**config.mk**
```make
export PLATFORM = ihp-sg13g2
export DESIGN_NAME = wb_ram_slave
export DESIGN_NICKNAME = d
export VERILOG_FILES = /design/src/rtl/wb_pkg.sv /design/src/rtl/wb_resp_pipe.sv /design/src/rtl/wb_ram_slave.sv
export SDC_FILE = /design/constraint.sdc
export NUM_CORES = 1
export LEC_CHECK = 0
export ABC_AREA = 0
export BUFFER_PORTS_ARGS = -buffer_cell sg13g2_buf_4
export CAP_MARGIN = 20
export CORE_MARGIN = 22
export CORE_UTILIZATION = 25
export CTS_BUF_LIST = sg13g2_buf_4 sg13g2_buf_8 sg13g2_buf_16
export DETAILED_ROUTE_END_ITERATION = 16
export HOLD_SLACK_MARGIN = 0.1
export PLACE_DENSITY = 0.79
export REMOVE_ABC_BUFFERS = 1
export SLEW_MARGIN = 20
export SYNTH_ARGS = -nofsm -noshare
export SYNTH_HDL_FRONTEND = slang
export SYNTH_SLANG_ARGS = --single-unit
```
**constraint.sdc**
```tcl
create_clock -name clk -period 0.95 [get_ports clk]
set_clock_uncertainty 0.2 [all_clocks]
set_input_delay 0.0475 -clock clk [delete_from_list [all_inputs] [get_ports clk]]
set_output_delay 0.0475 -clock clk [all_outputs]
set_load 0.01 [all_outputs]
```
**src/rtl/wb_pkg.sv**
```systemverilog
// Shared Wishbone definitions for the data-port RAM slave and its response pipe.
package wb_pkg;

    localparam int WB_DW   = 32;
    localparam int WB_SELW = 4;

    // One in-flight response: whether it exists, whether it terminates with err, and its direction.
    typedef struct packed {
        logic valid;
        logic err;
        logic we;
    } resp_stage_t;

endpackage

```
**src/rtl/wb_resp_pipe.sv**
```systemverilog
// Fixed-depth response delay line: a response loaded on accept reaches the last stage
// exactly ReadLatency cycles later, preserving request order.
module wb_resp_pipe
    import wb_pkg::*;
#(
    parameter int ReadLatency = 1
) (
    input  logic        clk,
    input  logic        rst_n,
    input  logic        load,
    input  resp_stage_t load_data,
    input  logic        flush,
    input  logic        shift,
    output resp_stage_t last
);

    resp_stage_t stage [ReadLatency];

    // NOTE: the stages are a handful of flops, not a RAM, so every entry is cleared on reset and flush.
    always_ff @(posedge clk or negedge rst_n) begin
        if (!rst_n) begin
            for (int i = 0; i < ReadLatency; i++) stage[i] <= '0;
        end else if (flush) begin
            for (int i = 0; i < ReadLatency; i++) stage[i] <= '0;
        end else if (shift) begin
            // NOTE: non-blocking updates let each stage take its neighbour's pre-edge value.
            stage[0] <= load ? load_data : '0;
            for (int i = 1; i < ReadLatency; i++) stage[i] <= stage[i-1];
        end
    end

    assign last = stage[ReadLatency-1];

endmodule

```
**src/rtl/wb_ram_slave.sv**
```systemverilog
// Wishbone B4 pipelined slave in front of a fixed-latency synchronous single-port RAM:
// wait-state stall, outstanding limit, range check, in-order ack/err and cycle abort.
module wb_ram_slave
    import wb_pkg::*;
#(
    parameter logic [31:0] BaseAddr       = 32'h0000_0000,
    parameter int          MemWords       = 4096,
    parameter int          ReadLatency    = 1,
    parameter int          WaitStates     = 0,
    parameter int          MaxOutstanding = 2,
    localparam int         AW             = $clog2(MemWords)
) (
    input  logic               clk,
    input  logic               rst_n,
    input  logic               wb_cyc,
    input  logic               wb_stb,
    input  logic               wb_we,
    input  logic [WB_SELW-1:0] wb_sel,
    input  logic [31:0]        wb_adr,
    input  logic [WB_DW-1:0]   wb_dat_i,
    output logic [WB_DW-1:0]   wb_dat_o,
    output logic               wb_ack,
    output logic               wb_err,
    output logic               wb_stall,
    output logic               mem_en,
    output logic               mem_we,
    output logic [WB_SELW-1:0] mem_be,
    output logic [AW-1:0]      mem_addr,
    output logic [WB_DW-1:0]   mem_wdata,
    input  logic [WB_DW-1:0]   mem_rdata
);

    localparam int OW = $clog2(MaxOutstanding + 1);

    logic [2:0]    wait_cnt;
    logic [OW-1:0] outstanding;
    logic          wait_done;
    logic          full;
    logic          accept;
    logic          in_range;
    logic          resp_exit;
    logic [31:0]   offset;
    logic [31:0]   word_idx;
    resp_stage_t   load_data;
    resp_stage_t   last;

    // Range check on the word index; the byte lane bits of wb_adr drop out in the shift.
    assign offset   = wb_adr - BaseAddr;
    assign word_idx = offset >> 2;
    assign in_range = (wb_adr >= BaseAddr) && (word_idx < 32'(MemWords));

    // Stall depends only on registered state so the master never sees an address-dependent stall.
    assign wait_done = (wait_cnt == 3'(WaitStates));
    assign full      = (outstanding == OW'(MaxOutstanding));
    assign wb_stall  = wb_cyc & wb_stb & (~wait_done | full);
    assign accept    = wb_cyc & wb_stb & ~wb_stall;

    assign mem_en    = accept & in_range;
    assign mem_we    = wb_we;
    assign mem_be    = wb_sel;
    assign mem_addr  = word_idx[AW-1:0];
    assign mem_wdata = wb_dat_i;

    always_ff @(posedge clk or negedge rst_n) begin
        if (!rst_n) begin
            wait_cnt <= '0;
        end else if (!wb_cyc || accept) begin
            wait_cnt <= '0;
        end else if (wb_stb && wb_stall && !wait_done) begin
            wait_cnt <= wait_cnt + 3'd1;
        end
    end

    assign resp_exit = last.valid;

    // Abort drops every pending response, so the count restarts from zero with the next cycle.
    always_ff @(posedge clk or negedge rst_n) begin
        if (!rst_n) begin
            outstanding <= '0;
        end else if (!wb_cyc) begin
            outstanding <= '0;
        end else if (accept && !resp_exit) begin
            outstanding <= outstanding + OW'(1);
        end else if (!accept && resp_exit) begin
            outstanding <= outstanding - OW'(1);
        end
    end

    assign load_data = '{valid: 1'b1, err: ~in_range, we: wb_we};

    wb_resp_pipe #(
        .ReadLatency(ReadLatency)
    ) u_resp_pipe (
        .clk      (clk),
        .rst_n    (rst_n),
        .load     (accept),
        .load_data(load_data),
        .flush    (~wb_cyc),
        .shift    (1'b1),
        .last     (last)
    );

    assign wb_ack = last.valid & ~last.err & wb_cyc;
    assign wb_err = last.valid &  last.err & wb_cyc;

    // NOTE: default assignment first keeps this block free of inferred latches.
    always_comb begin
        wb_dat_o = '0;
        if (wb_ack && !last.we) wb_dat_o = mem_rdata;
    end

endmodule
```
==> reports/results.txt, run 1 <==
Total power: 1.32 mW
Leading area contributor after synthesis: dfrbpq_1
Top cells by area, synth: dfrbpq_1, buf_1, and2_1
Period utilization: 124%
Initial antenna violation count: 0
Die area: 14,800 um2
Nets: 363
Post-Syn Area per Cell: 11.1 um2
Worst-skew pair later-pin latency: 160 ps
Filler cell count: 259
Worst EP arrival: 930 ps
Vias in the first global route: 1,504
Tot GR Track Use: 11.4%
Worst hold slack: -41.7 ps
Synth warn: 1
CP startpoint kind: register
Post-place setup slack: -77.8 ps
HP Class: input pin to register
Die Span Y: 121 um
Finished Cell Area: 4040 um2
H-tree depth: 1
Critical path endpoint category: output port
Port-buffer cells: 91
Crit Reg-Reg Startpoint: outstanding[1]
Largest net degree at the start of global routing: 9
CTS buffer count: 3
Post-Route WL: 12,600 um
Fraction of layout cells with a size suffix above 1: 46.5%
Post-DR wirelength/cell: 49.2 um
Max-slew violations: 0
Max Cap Violations: 0
Worst Path Max Fanout: 7
Synthesized instance count: 135
Hold Path Stages: 4
CP Class: register to output port
Clock sinks: 8
Tap cells: 0
Fmax: 850 MHz
Final Wtd Congestion: 0.590
Hold Crit Start: wb_stb
Initial drt markers: 75
Vias per inst: 5.59
Top-area cell type share of the netlist area: 26.1%
Synth Cell Area: 1500 um2
Routed Antenna Nets: 0
Num rows: 20
CTS tree: done
Status: finished with violations
Worst VDD drop: 5.72 mV
GRT overflow: 0
Worst slew pin tran: 173 ps
Synth unique cells: 24
Final setup fails: 39
CP Launch Point: u_resp_pipe.last[2]
Initial DRT Pass Iterations: 4
Sequential area share after synthesis: 26.1%
Max-fanout violation count: 0
CTS max path bufs: 2
Final Hold Vio Count: 2
Leak: 180 nW
P&R area growth vs syn: 169%
Flip-flop and latch count after synthesis: 8
N_diodes: 0
Cell count after placement: 194
Pwr/cell area: 326 nW/um2
First-pass GRT wire length: 15,900 um
RSZ-0062 raised after global routing: yes
Hold Buf Count CTS: 55
Root Driver: buf_4
Vias: 1,431
Required @ worst endpoint: 700 ps
Hpwl dp: 7010 um
R2R cell count: 5
Clock slew at reported path FFs: 40 ps
Final non-filler cell total: 256
Failing checks: negative hold slack, negative setup slack
Core Region: 5840 um2
Rel. slew slack: 93.1%
DRC: 0
Initial core utilization: 25.7%
Die X: 121 um
DP Area: 2600 um2
Fin crit period: 1180 ps
IO Pins: 190
Worst Slack Setup Final: -226 ps
-- cells in the final DEF, fill, tap and decap left out --
| master | synthesis | final |
|---|---|---|
| and3_1 | 2 | 2 |
| a21oi_1 | 2 | 2 |
| nor4_1 | 4 | 3 |
| o21ai_1 | 1 | 1 |
| nor3_1 | 3 | 2 |
| nand2_1 | 3 | 2 |
| dlygate4sd3_1 | 0 | 54 |
| nand2_2 | 0 | 1 |
| or3_1 | 1 | 1 |
| nor2b_2 | 1 | 2 |
| nand2b_1 | 3 | 3 |
| nand3_1 | 2 | 2 |
| and2_2 | 1 | 3 |
| nand2b_2 | 1 | 1 |
| buf_4 | 0 | 62 |
| and4_1 | 1 | 1 |
| xor2_1 | 2 | 2 |
| xnor2_1 | 1 | 1 |
| dfrbpq_2 | 0 | 2 |
| buf_2 | 0 | 4 |
| buf_1 | 52 | 12 |
| dlygate4sd2_1 | 0 | 1 |
| nor2_1 | 7 | 7 |
| dfrbpq_1 | 8 | 6 |
| nor4_2 | 1 | 2 |
| buf_16 | 0 | 1 |
| and2_1 | 34 | 32 |
| nor3_2 | 1 | 2 |
| or4_1 | 1 | 1 |
| buf_8 | 0 | 39 |
| inv_1 | 2 | 2 |
-- per-layer routing --
| metal | track usage, % | up-vias | wire [um] |
|---|---|---|---|
| Metal1 | - | 629 | - |
| Metal2 | 28.7 | 706 | 6740 |
| Metal3 | 13.8 | 66 | 4320 |
| Metal4 | 3.70 | 30 | 1040 |
| Metal5 | 1.74 | - | 485 |
-- through the flow --
| step | hold WS [ps] | utilization [%] | setup TNS (ps) |
|---|---|---|---|
| 2_1_floorplan | -105 | - | -6470 |
| 3_3_place_gp | -105 | 44.5 | -1460 |
| 3_5_place_dp | -105 | 44.5 | -1550 |
| 4_1_cts | -45.6 | 68.1 | -7300 |
| 5_1_grt | -36.9 | 69.2 | -9110 |
| 6_report | -41.7 | 69.2 | -7420 |
-- registers in the layout, summed over array words and instances, names as in the netlist --
name              count
outstanding           2
u_resp_pipe.last      3
wait_cnt              3
-- worst paths after layout --
check / endpoint / slack [ps]
max: wb_dat_o[27] / -230
min: wait_cnt[2] / -40
max reg2reg: u_resp_pipe.last[1] / -130
min reg2reg: wait_cnt[0] / 230
max in group asynchronous: u_resp_pipe.last[1] / 240
min in group asynchronous: outstanding[0] / 290
-- worst max-delay path, stage by stage, from the launching register on --
cell and delay [ps]:
dfrbpq_2 190, nand2_2 60, nor3_2 120, buf_2 130
buf_8 80, and2_1 110, buf_8 80
-- final cells by class --
type / count / area [um2] / area share (%)
multi-input cells: 73 / 749 / 18.5
inverters: 2 / 10.9 / 0.269
repair buffers: 170 / 2840 / 70.3
clock buffers: 3 / 43.5 / 1.08
flip-flops and latches: 8 / 396 / 9.79
-- Yosys cell counts --
cell and instances:
a21oi_1 2, and2_1 34, and2_2 1, and3_1 2, and4_1 1, buf_1 52
dfrbpq_1 8, inv_1 2, nand2_1 3, nand2b_1 3, nand2b_2 1, nand3_1 2
nor2_1 7, nor2b_1 1, nor2b_2 1, nor3_1 3, nor3_2 1, nor4_1 4
nor4_2 1, o21ai_1 1, or3_1 1, or4_1 1, xnor2_1 1, xor2_1 2
-- power by group --
| part | internal [mW] | switching [mW] |
|---|---|---|
| Clock | 0.115 | 0.0729 |
| Sequential | 0.492 | 0.0132 |
| Combinational | 0.403 | 0.221 |
-- kinds of logic after synthesis --
family / Yosys count / share of synthesized area [%]
and+or+nand+nor: 67 / 43.3
buffers and inverters: 54 / 25.9
DFF: 8 / 26.1
xor gates and xnor gates: 3 / 2.90
AOI/OAI and AO/OA: 3 / 1.81
-- timing repair --
item	4_1_cts	5_1_grt
hold endpoints to repair	68	6
pin swaps	33	10
resized for setup	45	14
setup buffers	5	0
cloned	0	0
endpoints found under the setup margin	38	43
Note: power is estimated with default switching activity, not from simulation.
==> inputs of run 2 (changes only) <==
--- a/config.mk
+++ b/config.mk
@@ -13,6 +13,7 @@
 export CTS_BUF_LIST = sg13g2_buf_4 sg13g2_buf_8 sg13g2_buf_16
 export DETAILED_ROUTE_END_ITERATION = 16
 export HOLD_SLACK_MARGIN = 0.1
+export MAX_ROUTING_LAYER = Metal4
 export PLACE_DENSITY = 0.79
 export REMOVE_ABC_BUFFERS = 1
 export SLEW_MARGIN = 20
==> run 2 against run 1 <==
  * The flow still finishes with violations (negative hold slack, negative setup slack)
  * Sequential share of layout area did not move
  * Via count fell by 0.42%
  * Count of clock-buffer cells in the layout did not move
  * Utilization did not move
  * First-iteration DRC count rose by 40%
  * Sequential power barely moved
  * Worst setup slack got worse by 0.90 ps
  * Clock power barely moved
  * Global-route usage rose by 4.5 points
  * Cell count did not move
  * Hold slack barely moved
  * Largest cell class unchanged
==> reports/results.txt, run 2 (same netlist as run 1, synthesis figures left out) <==
Worst path slowest cell: dfrbpq_1
HP Class: input pin to register
Worst hold slack: -41.8 ps (-0.0842 ps)
Worst EP arrival: 930 ps (about the same)
Num rows: 20 (unchanged)
Largest net degree at the start of global routing: 9 (unchanged)
Period utilization: 124% (about the same)
CTS max path bufs: 2 (unchanged)
Initial DRT Pass Iterations: 4 (unchanged)
Internal power: 1.01 mW (about the same)
Hpwl dp: 7010 um (unchanged)
Worst path max stage delay: 220 ps (+30 ps)
Final Wtd Congestion: 0.742 (+26%)
CP startpoint kind: register
Comb pwr share: 47.4% (about the same)
Worst slew pin tran: 158 ps (-14.7 ps)
Final setup fails: 39 (unchanged)
Routed Antenna Nets: 0 (unchanged)
Port-buffer cells: 91 (unchanged)
Initial core utilization: 25.7% (unchanged)
Filler cell count: 259 (unchanged)
Core Region: 5840 um2 (unchanged)
Vias: 1,425 (-0.42%)
Nets: 363 (unchanged)
Largest delay contributor family on the critical path: simple AND/OR/NAND/NOR gates
Die X: 121 um (unchanged)
Tap cells: 0 (unchanged)
DP Area: 2600 um2 (unchanged)
Cell count after placement: 194 (unchanged)
Rel. slew slack: 93.7% (+0.59 points)
CP Class: register to output port
Max Cap Violations: 0 (unchanged)
N_diodes: 0 (unchanged)
Initial drt markers: 105 (+40%)
Clk network pwr share: 14.5% (+0.2 points)
CTS buffer count: 3 (unchanged)
Failing checks: negative hold slack, negative setup slack
Part of the power in registers: 38.2% (-0.2 points)
Tot GR Track Use: 15.9% (+4.5 points)
Finished Cell Area: 4040 um2 (unchanged)
Net Sw Frac: 23.6% (+0.25 points)
P&R area growth vs syn: 169% (unchanged)
DRC: 0 (unchanged)
Fin crit period: 1180 ps (+0.897 ps)
Post-Route WL: 12,500 um (-0.33%)
Worst VDD drop: 5.71 mV (-0.20%)
Crit-path cells: nor2b_2 -> nor4_2 -> and2_2 -> and2_1 -> buf_4
Worst Slack Setup Final: -227 ps (-0.897 ps)
Fmax: 850 MHz (about the same)
Die Span Y: 121 um (unchanged)
Multi-input logic area: 749 um2 (unchanged)
WP buf/inv: 1 (-2)
Die area: 14,800 um2 (unchanged)
Fraction of layout cells with a size suffix above 1: 46.5% (unchanged)
Max-fanout violation count: 0 (unchanged)
Most common cell after layout, fill and taps aside: buf_4
Initial antenna violation count: 0 (unchanged)
Worst Path Max Fanout: 3 (-4)
Final non-filler cell total: 256 (unchanged)
Vias in the first global route: 1,448 (-3.7%)
Root Driver: buf_4
H-tree depth: 1 (unchanged)
CTS tree: done
Commonest cells after routing, fill and taps aside: buf_4, dlygate4sd3_1, buf_8
Post-DR wirelength/cell: 49.0 um (-0.33%)
Vias per inst: 5.57 (-0.42%)
RSZ-0062 raised after global routing: yes
GRT overflow: 0 (unchanged)
Sequential cell area: 396 um2 (unchanged)
Required @ worst endpoint: 700 ps (about the same)
IO Pins: 190 (unchanged)
Post-place setup slack: -77.8 ps (unchanged)
Max-slew violations: 0 (unchanged)
Leak: 180 nW (unchanged)
Critical path endpoint category: output port
P_sw: 311 uW (+1.4%)
Setup tns final: -7320 ps (+96.4 ps)
Status: finished with violations
First-pass GRT wire length: 16,200 um (+1.9%)
Pwr/cell area: 327 nW/um2 (+0.33%)
Worst-skew pair later-pin latency: 160 ps (about the same)
Hold Buf Count CTS: 55 (unchanged)
Clock sinks: 8 (unchanged)
Final Hold Vio Count: 2 (unchanged)
Clock slew at reported path FFs: 40 ps (about the same)
==> run 2: final timing paths <==
path                                       endpoint  slack [ps]  cells past startpoint            from
worst max-delay path                         mem_en        -230                      5  outstanding[0]
worst min-delay path                    wait_cnt[2]         -40                      4          wb_stb
worst max register to register  u_resp_pipe.last[1]        -130                      5  outstanding[0]
worst min register to register          wait_cnt[0]         240                      3     wait_cnt[0]
max in group asynchronous       u_resp_pipe.last[1]         230                      2           rst_n
min in group asynchronous               wait_cnt[1]         290                      2           rst_n
==> run 2: worst register-to-register path, stage delays in order, from the launching register on <==
cell and delay [ps]:
dfrbpq_1 220, nor2b_2 60, nor4_2 160, and2_2 150, buf_2 80, nor2b_2 90
==> run 2: power by group through the flow <==
stage / Clock [mW] / Combinational (mW) / Sequential [mW]
4_1_cts: 0.181 / 0.589 / 0.499
6_report: 0.191 / 0.626 / 0.505
5_1_grt: 0.203 / 0.650 / 0.506
3_3_place_gp: 0 / 0.312 / 0.501
2_1_floorplan: 0 / 0.0918 / 0.504
3_5_place_dp: 0 / 0.316 / 0.502
==> run 2: final cells by class <==
| type | instances | area share (%) |
|---|---|---|
| Inverter | 2 | 0.269 |
| Clock buffer | 3 | 1.08 |
| Sequential cell | 8 | 9.79 |
| Timing Repair Buffer | 170 | 70.3 |
| Multi-Input combinational cell | 73 | 18.5 |
==> run 2: repair_timing <==
item | CTS | global route
setup endpoints to repair | 38 | 43
resized for setup | 45 | 14
endpoints found under the hold margin | 68 | 6
pin swaps | 33 | 10
setup buffers | 5 | 0
==> run 2: routing by layer <==
metal   wire [um]  track usage, %  up-vias
Metal5          0               -        -
Metal4        465               0        0
Metal3       4800            15.6       58
Metal2       7280            32.3      739
Metal1          -               -      628
==> run 2: per-stage QoR <==
step | utilization, % | power (mW)
after floorplan | - | 0.596
after global placement | 44.5 | 0.814
after detailed placement | 44.5 | 0.819
after CTS | 68.1 | 1.27
after global routing | 69.2 | 1.36
final | 69.2 | 1.32
==> inputs of run 3 (changes only) <==
--- a/config.mk
+++ b/config.mk
@@ -8,8 +8,10 @@
 export ABC_AREA = 0
 export BUFFER_PORTS_ARGS = -buffer_cell sg13g2_buf_4
 export CAP_MARGIN = 20
+export CELL_PAD_IN_SITES_DETAIL_PLACEMENT = 0
+export CELL_PAD_IN_SITES_GLOBAL_PLACEMENT = 1
 export CORE_MARGIN = 22
-export CORE_UTILIZATION = 25
+export CORE_UTILIZATION = 14
 export CTS_BUF_LIST = sg13g2_buf_4 sg13g2_buf_8 sg13g2_buf_16
 export DETAILED_ROUTE_END_ITERATION = 16
 export HOLD_SLACK_MARGIN = 0.1
==> run 3 against run 2 <==
  * The run still ends with negative hold slack, negative setup slack unresolved
  * Sequential cell count is the same
  * Via count shrank 1.2%
  * Total power grew 1.7%
  * Fmax grew 0.50%
  * Die area grew 47%
  * Count of clock-buffer cells in the layout is the same
  * Utilization shrank 30 points
  * Design area grew 2.5%
  * Largest power group unchanged
==> reports/results.txt, run 3 (same netlist as run 1, synthesis figures left out) <==
Status: finished with violations
Failing checks: negative hold slack, negative setup slack
IO Pins: 190 (unchanged)
Die X: 148 um (+21%)
Crit-path cells: nor2b_2 -> nor4_2 -> and2_2 -> and2_1 -> buf_4
CP Class: register to output port
Port-buffer cells: 91 (unchanged)
Vias in the first global route: 1,520 (+5.0%)
Worst hold slack: -38.9 ps (+2.89 ps)
CP startpoint kind: register
DRC: 0 (unchanged)
Tot GR Track Use: 10.6% (-5.3 points)
Util after Layout: 39.3% (-30 points)
Final Wtd Congestion: 0.722 (-2.7%)
H-tree depth: 1 (unchanged)
Setup tns final: -6340 ps (+984 ps)
Post-DR wirelength/cell: 48.2 um (-1.6%)
Clock slew at reported path FFs: 40 ps (about the same)
Max-slew violations: 0 (unchanged)
GRT overflow: 0 (unchanged)
CTS tree: done
Final Hold Vio Count: 2 (unchanged)
Metal2 Resource Use GR: 20.8% (-11 points)
Finished Cell Area: 4140 um2 (+2.5%)
Max-fanout violation count: 0 (unchanged)
CTS max path bufs: 2 (unchanged)
Commonest cells after routing, fill and taps aside: buf_4, dlygate4sd3_1, buf_8
Worst-skew pair later-pin latency: 170 ps (about the same)
Initial DRT Pass Iterations: 4 (unchanged)
Fraction of layout cells with a size suffix above 1: 49.0% (+2.6 points)
Die area: 21,800 um2 (+47%)
Worst path max stage delay: 190 ps (-30 ps)
P&R area growth vs syn: 176%
Worst slew pin tran: 154 ps (-4.36 ps)
Post-place setup slack: -69.3 ps (+8.53 ps)
Worst Slack Setup Final: -221 ps (+5.86 ps)
Num rows: 27 (+35%)
Worst path slowest cell: dfrbpq_2
HP Class: input pin to register
Rel. slew slack: 93.9% (+0.17 points)
Final setup fails: 39 (unchanged)
Fin crit period: 1170 ps (-5.86 ps)
Critical path endpoint category: output port
Fmax: 854 MHz (+0.50%)
Nets: 366 (+0.83%)
Worst EP arrival: 920 ps (about the same)
Required @ worst endpoint: 700 ps (about the same)
Routed Antenna Nets: 0 (unchanged)
DP Area: 2620 um2 (+0.77%)
GRT busiest layer: Metal2
Period utilization: 123% (-0.62 points)
Pwr/cell area: 325 nW/um2 (-0.78%)
Max Cap Violations: 0 (unchanged)
Clock sinks: 8 (unchanged)
N_diodes: 0 (unchanged)
Core Region: 10,500 um2 (+80%)
Largest net degree at the start of global routing: 9 (unchanged)
Metal4 Use GR: 0.321% (+0.32 points)
Root Driver: buf_4
Initial drt markers: 85 (-19%)
Die Span Y: 148 um (+21%)
Initial core utilization: 14.2% (-11 points)
Leak: 463 nW (+160%)
CTS buffer count: 3 (unchanged)
Vias per inst: 5.44 (-2.3%)
First-pass GRT wire length: 16,500 um (+1.6%)
RSZ-0062 raised after global routing: yes
Hpwl dp: 7170 um (+2.3%)
Initial antenna violation count: 0 (unchanged)
Worst Path Max Fanout: 2 (-1)
Tap cells: 0 (unchanged)
Total power: 1.34 mW (+1.7%)
GRT Metal3 Usage: 10.6% (-5.0 points)
Hold Buf Count CTS: 59 (+7.3%)
Vias: 1,408 (-1.2%)
Most common cell after layout, fill and taps aside: buf_4
Worst VDD drop: 3.00 mV (-47%)
Post-Route WL: 12,500 um (-0.45%)
-- run 3: cell count changes in the layout (fill, tap and decap cells not counted), moves of 3 or more --
cell | before | now
buf_8 | 39 | 36
dlygate4sd3_1 | 54 | 58
and2_1 | 32 | 29
and2_2 | 3 | 6
-- run 3: final cells by class --
type                            instances  area (um2)
Sequential cell                         8         399
Inverter                                2        10.9
Clock buffer                            3        43.5
Multi-Input combinational cell         73         767
Fill cell                             649        6390
Timing Repair Buffer                  173        2920
-- run 3: power by group --
part	switching, mW	internal, mW	total, mW
sequential	0.0122	0.494	0.506
combinational	0.220	0.419	0.639
clock	0.0832	0.116	0.199
total	0.315	1.03	1.34
-- run 3: worst max-delay path: cells and delay by family (launching register included) --
family | cells | cell delay, ps
DFF | 1 | 190
buffers and inverters | 1 | 90
and+or+nand+nor | 4 | 490
-- run 3: timing repair --
item                       CTS  global route
setup buffers                9             2
setup endpoints to repair   38            44
pin swaps                   27            14
resized for setup           38            28
hold endpoints to repair    72             7
-- run 3: worst paths after layout --
path,start,to,slack (ps),depth (start not counted)
max in group asynchronous,rst_n,u_resp_pipe.last[0],220,2
min in group asynchronous,rst_n,outstanding[0],300,2
worst min register to register,wait_cnt[0],wait_cnt[0],230,3
worst max-delay path,outstanding[1],mem_en,-220,5
worst max register to register,outstanding[1],outstanding[0],-140,6
worst min-delay path,wb_stb,wait_cnt[2],-40,4
-- run 3: through the flow --
stage | hold WS, ps | instances
CTS | -61.8 | 262
global route | -19.8 | 259
finish | -38.9 | 259
detailed placement | -105 | 193
floorplan | -105 | 83
global placement | -105 | 193
-- run 3: metal layers --
metal   vias up  routed length [um]
Metal1      637                   -
Metal2      717                7290
Metal3       54                4750
Metal4        0                 452
Metal5        -                   0
